[config.mk]
export PLATFORM = ihp-sg13g2
export DESIGN_NAME = restoring_divider_16_8
export DESIGN_NICKNAME = d
export VERILOG_FILES = /design/src/rtl/arith_pkg.sv /design/src/rtl/div_step.sv /design/src/rtl/restoring_divider_16_8.sv
export SDC_FILE = /design/constraint.sdc
export NUM_CORES = 1
export LEC_CHECK = 0
export ABC_AREA = 0
export BUFFER_PORTS_ARGS = -buffer_cell sg13g2_buf_2
export CORE_ASPECT_RATIO = 1.75
export CORE_MARGIN = 24
export CORE_UTILIZATION = 35
export CTS_CLUSTER_DIAMETER = 150
export DETAILED_ROUTE_END_ITERATION = 8
export PLACE_DENSITY_LB_ADDON = 0.3
export SLEW_MARGIN = 20
export SYNTH_ARGS = -nofsm -noshare
export SYNTH_HDL_FRONTEND = slang
export SYNTH_SLANG_ARGS = --single-unit
[constraint.sdc]
create_clock -name clk -period 2.6 [get_ports clk]
set_input_delay 0.52 -clock clk [delete_from_list [all_inputs] [get_ports clk]]
set_output_delay 0.52 -clock clk [all_outputs]
set_load 0.005 [all_outputs]
[src/rtl/arith_pkg.sv]
// rtl/arith_pkg.sv - shared arithmetic types and constants for the divider
package arith_pkg;

    localparam int DIV_N     = 16;
    localparam int DIV_M     = 8;
    localparam int DIV_CNT_W = $clog2(DIV_N);

    // Quotient reported when the divisor is zero
    localparam logic [DIV_N-1:0] DIV_BY_ZERO_Q = '1;

    typedef enum logic [1:0] {
        IDLE = 2'd0,
        CALC = 2'd1,
        DONE = 2'd2
    } div_state_e;

endpackage

[src/rtl/div_step.sv]
// rtl/div_step.sv - one combinational restoring division iteration
module div_step #(
    parameter int M = 8
) (
    input  logic [M:0]   r_in,
    input  logic         q_msb,
    input  logic [M-1:0] d,
    output logic [M:0]   r_out,
    output logic         q_bit
);

    logic [M:0]   r_shift;
    logic [M+1:0] trial;

    // Shift in the next dividend bit, subtract the divisor, keep the result if non-negative
    always_comb begin
        r_shift = {r_in[M-1:0], q_msb};
        trial   = {1'b0, r_shift} - {2'b00, d};
        q_bit   = ~trial[M+1];
        r_out   = trial[M+1] ? r_shift : trial[M:0];
    end

endmodule

[src/rtl/restoring_divider_16_8.sv]
// rtl/restoring_divider_16_8.sv - iterative radix-2 restoring divider with valid/ready handshakes
module restoring_divider_16_8
    import arith_pkg::*;
#(
    parameter int N = DIV_N,
    parameter int M = DIV_M
) (
    input  logic         clk,
    input  logic         rst,
    input  logic         in_valid,
    output logic         in_ready,
    input  logic [N-1:0] dividend,
    input  logic [M-1:0] divisor,
    output logic         out_valid,
    input  logic         out_ready,
    output logic [N-1:0] quotient,
    output logic [M-1:0] remainder,
    output logic         div_by_zero
);

    localparam int CW = $clog2(N);

    div_state_e   state_q, state_d;
    logic [N-1:0] q_q, q_d;
    logic [M:0]   r_q, r_d;
    logic [M-1:0] d_q, d_d;
    logic [CW-1:0] cnt_q, cnt_d;
    logic         dz_q, dz_d;
    logic         out_valid_q, out_valid_d;
    logic [N-1:0] quotient_q, quotient_d;
    logic [M-1:0] remainder_q, remainder_d;
    logic         div_by_zero_q, div_by_zero_d;

    logic [M:0]   step_r;
    logic         step_qbit;

    div_step #(.M(M)) u_step (
        .r_in  (r_q),
        .q_msb (q_q[N-1]),
        .d     (d_q),
        .r_out (step_r),
        .q_bit (step_qbit)
    );

    assign in_ready    = (state_q == IDLE);
    assign out_valid   = out_valid_q;
    assign quotient    = quotient_q;
    assign remainder   = remainder_q;
    assign div_by_zero = div_by_zero_q;

    // Next-state: capture operands, iterate, then publish the result once and wait for the consumer
    always_comb begin
        state_d       = state_q;
        q_d           = q_q;
        r_d           = r_q;
        d_d           = d_q;
        cnt_d         = cnt_q;
        dz_d          = dz_q;
        out_valid_d   = out_valid_q;
        quotient_d    = quotient_q;
        remainder_d   = remainder_q;
        div_by_zero_d = div_by_zero_q;
        case (state_q)
            IDLE: begin
                if (in_valid) begin
                    q_d     = dividend;
                    r_d     = '0;
                    d_d     = divisor;
                    cnt_d   = '0;
                    dz_d    = (divisor == '0);
                    state_d = (divisor == '0) ? DONE : CALC;
                end
            end
            CALC: begin
                q_d   = {q_q[N-2:0], step_qbit};
                r_d   = step_r;
                cnt_d = cnt_q + CW'(1);
                if (cnt_q == CW'(N - 1)) begin
                    state_d = DONE;
                end
            end
            DONE: begin
                // First DONE cycle loads the output registers; Q still holds the dividend on divide by zero
                if (!out_valid_q) begin
                    out_valid_d   = 1'b1;
                    quotient_d    = dz_q ? N'(DIV_BY_ZERO_Q) : q_q;
                    remainder_d   = dz_q ? q_q[M-1:0] : r_q[M-1:0];
                    div_by_zero_d = dz_q;
                end else if (out_ready) begin
                    out_valid_d = 1'b0;
                    state_d     = IDLE;
                end
            end
            default: begin
                state_d = IDLE;
            end
        endcase
    end

    // State registers with synchronous reset taking priority over everything
    always_ff @(posedge clk) begin
        if (rst) begin
            state_q       <= IDLE;
            q_q           <= '0;
            r_q           <= '0;
            d_q           <= '0;
            cnt_q         <= '0;
            dz_q          <= 1'b0;
            out_valid_q   <= 1'b0;
            quotient_q    <= '0;
            remainder_q   <= '0;
            div_by_zero_q <= 1'b0;
        end else begin
            state_q       <= state_d;
            q_q           <= q_d;
            r_q           <= r_d;
            d_q           <= d_d;
            cnt_q         <= cnt_d;
            dz_q          <= dz_d;
            out_valid_q   <= out_valid_d;
            quotient_q    <= quotient_d;
            remainder_q   <= remainder_d;
            div_by_zero_q <= div_by_zero_d;
        end
    end

endmodule

==> results of run 1 <==
cell usage in the layout (no fill, tap or decap), types with 3 or more instances in the layout:
cell       n
buf_2     54
dfrbpq_1  65
nand3_1    7
nand2_1   62
xor2_1     5
tiehi     65
buf_1     29
nor2b_1    7
nand2b_1   7
nor3_1    45
nor2_1    66
xnor2_1   10
buf_16    16
inv_1     25
a21oi_1   54
mux2_1     5
or2_1      3
a221oi_1   3
a22oi_1    3
o21ai_1   20
state kept, by name (all words and copies together), names as in the netlist, 2 cells and up:
name	cells
cnt_q	4
d_q	8
q_q	16
quotient	16
r_q	8
remainder	8
state_q	2
power breakdown:
part	total, mW	internal, mW	switching, mW
Combinational	0.338	0.137	0.202
Sequential	1.51	1.47	0.0463
Clock	1.32	0.936	0.379
Total	3.17	2.54	0.626
cell type report:
type | count | area [um2]
sequential | 65 | 3184
fill | 1064 | 9036
tie | 65 | 471.7
inverter | 10 | 54.43
clock inverter | 15 | 81.65
multi-input combinational | 311 | 2787
timing repair buffer | 83 | 700.4
clock buffer | 17 | 749.3
Yosys cell counts, types with 2 or more instances:
library cell / count / share of area
a221oi_1: 3 / 0.0070
nand2b_1: 7 / 0.010
o21ai_1: 20 / 0.029
nand2_1: 62 / 0.072
xnor2_1: 10 / 0.023
nand3_1: 7 / 0.010
a21oi_1: 54 / 0.079
nor2_1: 66 / 0.077
and2_1: 2 / 0.0029
dfrbpq_1: 65 / 0.51
nor3_1: 45 / 0.066
buf_1: 22 / 0.026
or2_1: 3 / 0.0044
xor2_1: 5 / 0.012
mux2_1: 5 / 0.015
inv_1: 10 / 0.0088
a22oi_1: 3 / 0.0052
nor2b_1: 7 / 0.010
nor4_1: 2 / 0.0035
worst register-to-register path: stages (launching register included):
cell and delay (ns):
dfrbpq_1 0.19, nor2b_2 0.13, a221oi_1 0.16, o21ai_1 0.22, nand2_2 0.12, a221oi_1 0.44, nor3_1 0.15, xnor2_1 0.13
o21ai_1 0.08
layer usage:
metal   routed length (um)  track usage  share of wire  vias up
Metal1                   -            -              -     1669
Metal2                7809       0.1604           0.60     1355
Metal3                4854      0.07425           0.37       64
Metal5                  41            0         0.0031        -
Metal4                 333            0          0.026        7
logic make-up after synthesis:
logic type	count (synthesis)	share of synthesized area
other cells	1	0.001169
mux	5	0.01462
flops	65	0.5130
buf+inv	33	0.03683
simple gates	209	0.2745
xor+xnor	15	0.03508
compound gates	82	0.1248
worst paths after layout:
path,cells past startpoint,start,to
setup / recovery,8,d_q[0],r_q[3]
hold / removal,2,remainder[4],remainder[4]
setup reg to reg,8,d_q[0],r_q[3]
hold reg to reg,2,remainder[4],remainder[4]
metrics by stage:
stage | cell area, um2 | cells
4_1_cts | 8029 | 566
5_1_grt | 8029 | 566
6_report | 8029 | 566
3_3_place_gp | 7198 | 534
2_1_floorplan | 6672 | 474
3_5_place_dp | 7198 | 534
==> impl_metrics.env, run 1 <==
export IMPL_drv_fanout=1
export IMPL_cts_sinks=65
export IMPL_relSlewSlack=0.8127
export IMPL_synth_cells=410
export IMPL_crit_chain="nor2b_2 -> a221oi_1 -> o21ai_1 -> nand2_2 -> a221oi_1 -> nor3_1 -> xnor2_1 -> o21ai_1"
export IMPL_grt_usage=0.05642
export IMPL_slew_viol_final=0
export IMPL_pre_cts_slack_ns=0.8988
export IMPL_ys_seq_elements=65
export IMPL_cts_inserted_buffers=17
export IMPL_clk_path_buf_depth=2
export IMPL_finalPower_mw=3.166
export IMPL_io_pins=55
export IMPL_grt_pass1_vias=3089
export IMPL_core_area_mm2=0.01706
export IMPL_rsz0062_at_grt="no"
export IMPL_syn_area_mm2=0.006207
export IMPL_layout_setup_ws_ns=0.8540
export IMPL_finalHoldViolations=0
export IMPL_slowest_stage="a221oi_1"
export IMPL_path_buf_inv=0
export IMPL_vias=3095
export IMPL_viasPerCell=5.468
export IMPL_ys_types=31
export IMPL_rrSetupSlack_ns=0.85
export IMPL_syn2layout_area_growth_pct=29.35
export IMPL_crit_path_end_kind="flip-flop"
export IMPL_drt_iter0_markers=151
export IMPL_synthFlopType="dfrbpq_1"
export IMPL_die_width_um=148.7
export IMPL_cts_tree="built"
export IMPL_worst_ep_arrival_time_ns=1.91
export IMPL_finalClockSkew_ns=0.007614
export IMPL_grt_pass1_wl_mm=20.40
export IMPL_postCtsResizedCells=0
export IMPL_synth_area_per_cell_um2=15.14
export IMPL_die_h_um=224.2
export IMPL_root_buffer="buf_8"
export IMPL_num_rows=45
export IMPL_crit_path_max_fanout=7
export IMPL_period_needed_ns=1.746
export IMPL_max_stage_delay_ns=0.44
export IMPL_utilization=0.4705
export IMPL_worst_slew_pin_slew_ns=0.4696
export IMPL_place_hpwl_mm=10.55
export IMPL_path_clk_slew_ns=0.03
export IMPL_whs_ns=0.3132
export IMPL_cp_top_family="compound AO/OA/AOI/OAI gates"
export IMPL_tns_ns=0
export IMPL_violations="fanout limit"
export IMPL_wl_mm=13.04
export IMPL_dieArea_mm2=0.03333
export IMPL_tap_cells=0
export IMPL_grt_start_max_net_pins=17
export IMPL_power_density_mw_per_mm2=394.3
export IMPL_fin_crit_sh=0.6715
export IMPL_drive_gt1_frac=0.1325
export IMPL_grt_overflow_total=0
export IMPL_crit_type="reg2reg"
export IMPL_ys_warn_count=1
export IMPL_io_buffers=54
export IMPL_p_leak_nw=598.1
export IMPL_max_cap_violations=0
export IMPL_wire_per_inst_um=23.04
export IMPL_post_cts_setup_buffers=0
export IMPL_max_freq_ghz=0.5727
export IMPL_clk_latency_ns=0.30
export IMPL_firstDrtPassIters=4
export IMPL_irDropWorstVdd_mv=3.345
export IMPL_h_tree_depth=4
export IMPL_fin_nets=581
export IMPL_initial_core_util=0.3637
export IMPL_diodes=0
export IMPL_setup_violations=0
export IMPL_hp_class="reg2reg"
export IMPL_antenna_left=0
export IMPL_place_congestion=0.5102
export IMPL_status="complete, but fails checks"
export IMPL_seq_area_frac_synth=0.5130
export IMPL_drcViolationCount=0
export IMPL_required_ns=2.76
export IMPL_ctsHoldBuffers=0
export IMPL_critPathLaunchType="flip-flop"
export IMPL_grt_antenna_before_repair=0
No activity file was read; power rests on OpenSTA's default activity.
==> run 2, diff against run 1 <==
--- a/config.mk
+++ b/config.mk
@@ -5,7 +5,7 @@
 export SDC_FILE = /design/constraint.sdc
 export NUM_CORES = 1
 export LEC_CHECK = 0
-export ABC_AREA = 0
+export ABC_AREA = 1
 export BUFFER_PORTS_ARGS = -buffer_cell sg13g2_buf_2
 export CORE_ASPECT_RATIO = 1.75
 export CORE_MARGIN = 24
==> constraint.sdc (replaced) <==
create_clock -name clk -period 1.6 [get_ports clk]
set_input_delay 0.32 -clock clk [delete_from_list [all_inputs] [get_ports clk]]
set_output_delay 0.32 -clock clk [all_outputs]
set_load 0.005 [all_outputs]
==> run 2 against run 1 <==
The flow still finishes with violations (fanout limit). Hold slack lost 0.066 ns. Combinational power grew to 3.8 times the previous value. Clock power grew 61%. Cell count shrank 0.88%. Synthesized cell count shrank 4.9%. Clock-buffer cell count is the same. Setup slack lost 0.73 ns. Critical path type unchanged. Largest power group unchanged. Highest routed layer is now Metal4.
==> impl_metrics.env, run 2 <==
export IMPL_grt_pass1_wl_mm=19.48
export IMPL_firstDrtPassIters=4
export IMPL_grt_antenna_before_repair=0
export IMPL_syn2layout_area_growth_pct=32.99
export IMPL_relSlewSlack=0.8918
export IMPL_multi_input_area_mm2=0.002322
export IMPL_syn_area_mm2=0.005946
export IMPL_metal2Wirelength_mm=6.555
export IMPL_wire_per_inst_um=21.81
export IMPL_max_cap_violations=0
export IMPL_ys_warn_count=1
export IMPL_drcViolationCount=0
export IMPL_clkPwrFrac=0.347
export IMPL_vias=3017
export IMPL_diodes=0
export IMPL_cts_inserted_buffers=17
export IMPL_clk_path_buf_depth=2
export IMPL_grt_start_max_net_pins=17
export IMPL_synthFlopType="dfrbpq_1"
export IMPL_tap_cells=0
export IMPL_layout_common_cells="76 x o21ai_1, 72 x a21oi_1, 65 x tiehi, 63 x dfrbpq_1, 62 x buf_2"
export IMPL_comb_power_share=0.210
export IMPL_status="complete, but fails checks"
export IMPL_p_sw_frac=0.2471
export IMPL_synth_common_cells="76 x o21ai_1, 72 x a21oi_1, 65 x dfrbpq_1"
export IMPL_die_width_um=146.5
export IMPL_clk_latency_ns=0.29
export IMPL_ctsHoldBuffers=0
export IMPL_grt_pass1_vias=3099
export IMPL_synth_largest_area_cell="dfrbpq_1"
export IMPL_critPathLaunchType="flip-flop"
export IMPL_grt_overflow_total=0
export IMPL_die_h_um=220.4
export IMPL_irDropWorstVdd_mv=9.418
export IMPL_crit_path_max_fanout=6
export IMPL_internal_power_mw=4.632
export IMPL_root_buffer="buf_8"
export IMPL_ys_types=24
export IMPL_wl_mm=12.24
export IMPL_synth_most_common_cell="o21ai_1"
export IMPL_p_switching_mw=1.520
export IMPL_setup_violations=0
export IMPL_max_freq_ghz=0.6767
export IMPL_finalHoldViolations=0
export IMPL_reg2reg_depth=18
export IMPL_seq_area_frac_synth=0.5356
export IMPL_layout_commonest_cell="o21ai_1"
export IMPL_io_pins=55
export IMPL_drt_iter0_markers=143
export IMPL_hp_class="in2reg"
export IMPL_synth_cells=390
export IMPL_drv_fanout=1
export IMPL_slew_viol_final=0
export IMPL_finalClockSkew_ns=0.004634
export IMPL_utilization=0.4831
export IMPL_ys_seq_elements=65
export IMPL_period_needed_ns=1.478
export IMPL_metal4WireLength_um=463
export IMPL_cts_tree="built"
export IMPL_place_hpwl_mm=9.855
export IMPL_drive_gt1_frac=0.1765
export IMPL_required_ns=1.76
export IMPL_viasPerCell=5.378
export IMPL_power_density_mw_per_mm2=778.1
export IMPL_crit_type="reg2reg"
export IMPL_metal3_length_mm=5.216
export IMPL_pwr_share_seq=0.443
export IMPL_place_congestion=0.5130
export IMPL_fin_crit_sh=0.9237
export IMPL_fill_cells=1007
export IMPL_grt_usage=0.05471
export IMPL_final_cells=561
export IMPL_synth_area_per_cell_um2=15.25
export IMPL_core_area_mm2=0.01637
export IMPL_p_leak_nw=568.4
export IMPL_io_buffers=54
export IMPL_fin_nets=576
export IMPL_h_tree_depth=4
export IMPL_worstHoldPathCells=3
export IMPL_path_clk_slew_ns=0.03
export IMPL_crit_path_end_kind="flip-flop"
export IMPL_num_rows=44
export IMPL_worst_ep_arrival_time_ns=1.64
export IMPL_cts_sinks=65
export IMPL_yosys_top_cells_area="dfrbpq_1 54%, o21ai_1 12%, a21oi_1 11%"
export IMPL_antenna_left=0
export IMPL_seq_area_mm2=0.003188
export IMPL_placed_cells=523
export IMPL_initial_core_util=0.3633
export IMPL_worst_slew_pin_slew_ns=0.2712
export IMPL_violations="fanout limit"
export IMPL_dieArea_mm2=0.03230
export IMPL_rsz0062_at_grt="no"
export IMPL_synth_top_area_share=0.5356
[run 2: changes by cell type after synthesis, moves of 4 or more]
cell      change
mux2_1        -5
nand2_1      -22
a21oi_1      +18
o21ai_1      +56
nor2_1       -45
inv_1        +32
nor3_1       -42
xor2_1        -4
nand2_2       +6
nand2b_1      -6
[run 2: power groups by stage]
stage	Clock, mW	Combinational (mW)	Sequential [mW]
CTS	2.17	1.21	2.73
floorplan	0	0.887	2.71
finish	2.13	1.29	2.72
global placement	0	1.18	2.74
detailed placement	0	1.20	2.75
global route	2.25	1.46	2.75
[run 2: critical path: stages (launching register included)]
cell      delay, ns
dfrbpq_2       0.20
inv_4          0.03
nor2_2         0.06
o21ai_1        0.09
nand2_1        0.06
nand2_2        0.06
nand2_2        0.04
nand2_2        0.06
nand2_2        0.04
nand2_2        0.06
nand2_2        0.04
nand3_1        0.09
nand3_1        0.07
nand2_2        0.08
buf_8          0.11
buf_1          0.07
a21oi_2        0.05
nand2_1        0.05
a21oi_1        0.07
[run 2: per-stage QoR]
| stage | TNS (ns) | instance area (um2) | total power, mW | hold slack, ns | setup slack [ns] |
|---|---|---|---|---|---|
| 4_1_cts | 0 | 7844 | 6.107 | 0.2314 | 0.01292 |
| 6_report | 0 | 7907 | 6.152 | 0.2476 | 0.1222 |
| 3_5_place_dp | -0.002349 | 7011 | 3.942 | 0.2948 | -0.002349 |
| 3_3_place_gp | 0 | 7011 | 3.918 | 0.2915 | 0.04067 |
| 2_1_floorplan | 0 | 6410 | 3.593 | 0.2735 | 0.2191 |
| 5_1_grt | 0 | 7907 | 6.459 | 0.2290 | 0.005634 |
[run 2: cell families (layout without fill, tap and decap cells)]
family,count (synthesis),in the layout,synth area share
AOI/OAI and AO/OA,152,152,0.2356
xor gates and xnor gates,10,10,0.02441
buffers and inverters,67,174,0.07263
DFF,65,65,0.5356
other,1,65,0.001221
and+or+nand+nor,95,95,0.1306
[run 2: final cells by class]
class                      count  share of cell area
inverter                      44             0.03121
clock inverter                15             0.01033
multi-input combinational    257              0.2937
sequential                    65              0.4032
timing repair buffer          98              0.1072
tie                           65             0.05966
clock buffer                  17             0.09477
[run 2: routing by layer]
metal | global-route usage | share of wire | up-vias
Metal1 | - | - | 1620
Metal2 | 0.1434 | 0.54 | 1327
Metal3 | 0.08245 | 0.43 | 70
Metal4 | 0 | 0.038 | 0
Metal5 | 0 | 0 | -
[run 2: final timing paths]
kind                   start  endpoint  slack [ns]
setup / recovery      d_q[0]    r_q[1]        0.12
hold / removal    divisor[5]    d_q[5]        0.25
setup reg to reg      d_q[0]    r_q[1]        0.12
hold reg to reg       d_q[6]    d_q[6]        0.30
[run 2: repair_timing]
action,4_1_cts,5_1_grt
pin swaps,0,1
gates resized for setup,1,2
setup buffers,0,6
setup endpoints to repair,3,8
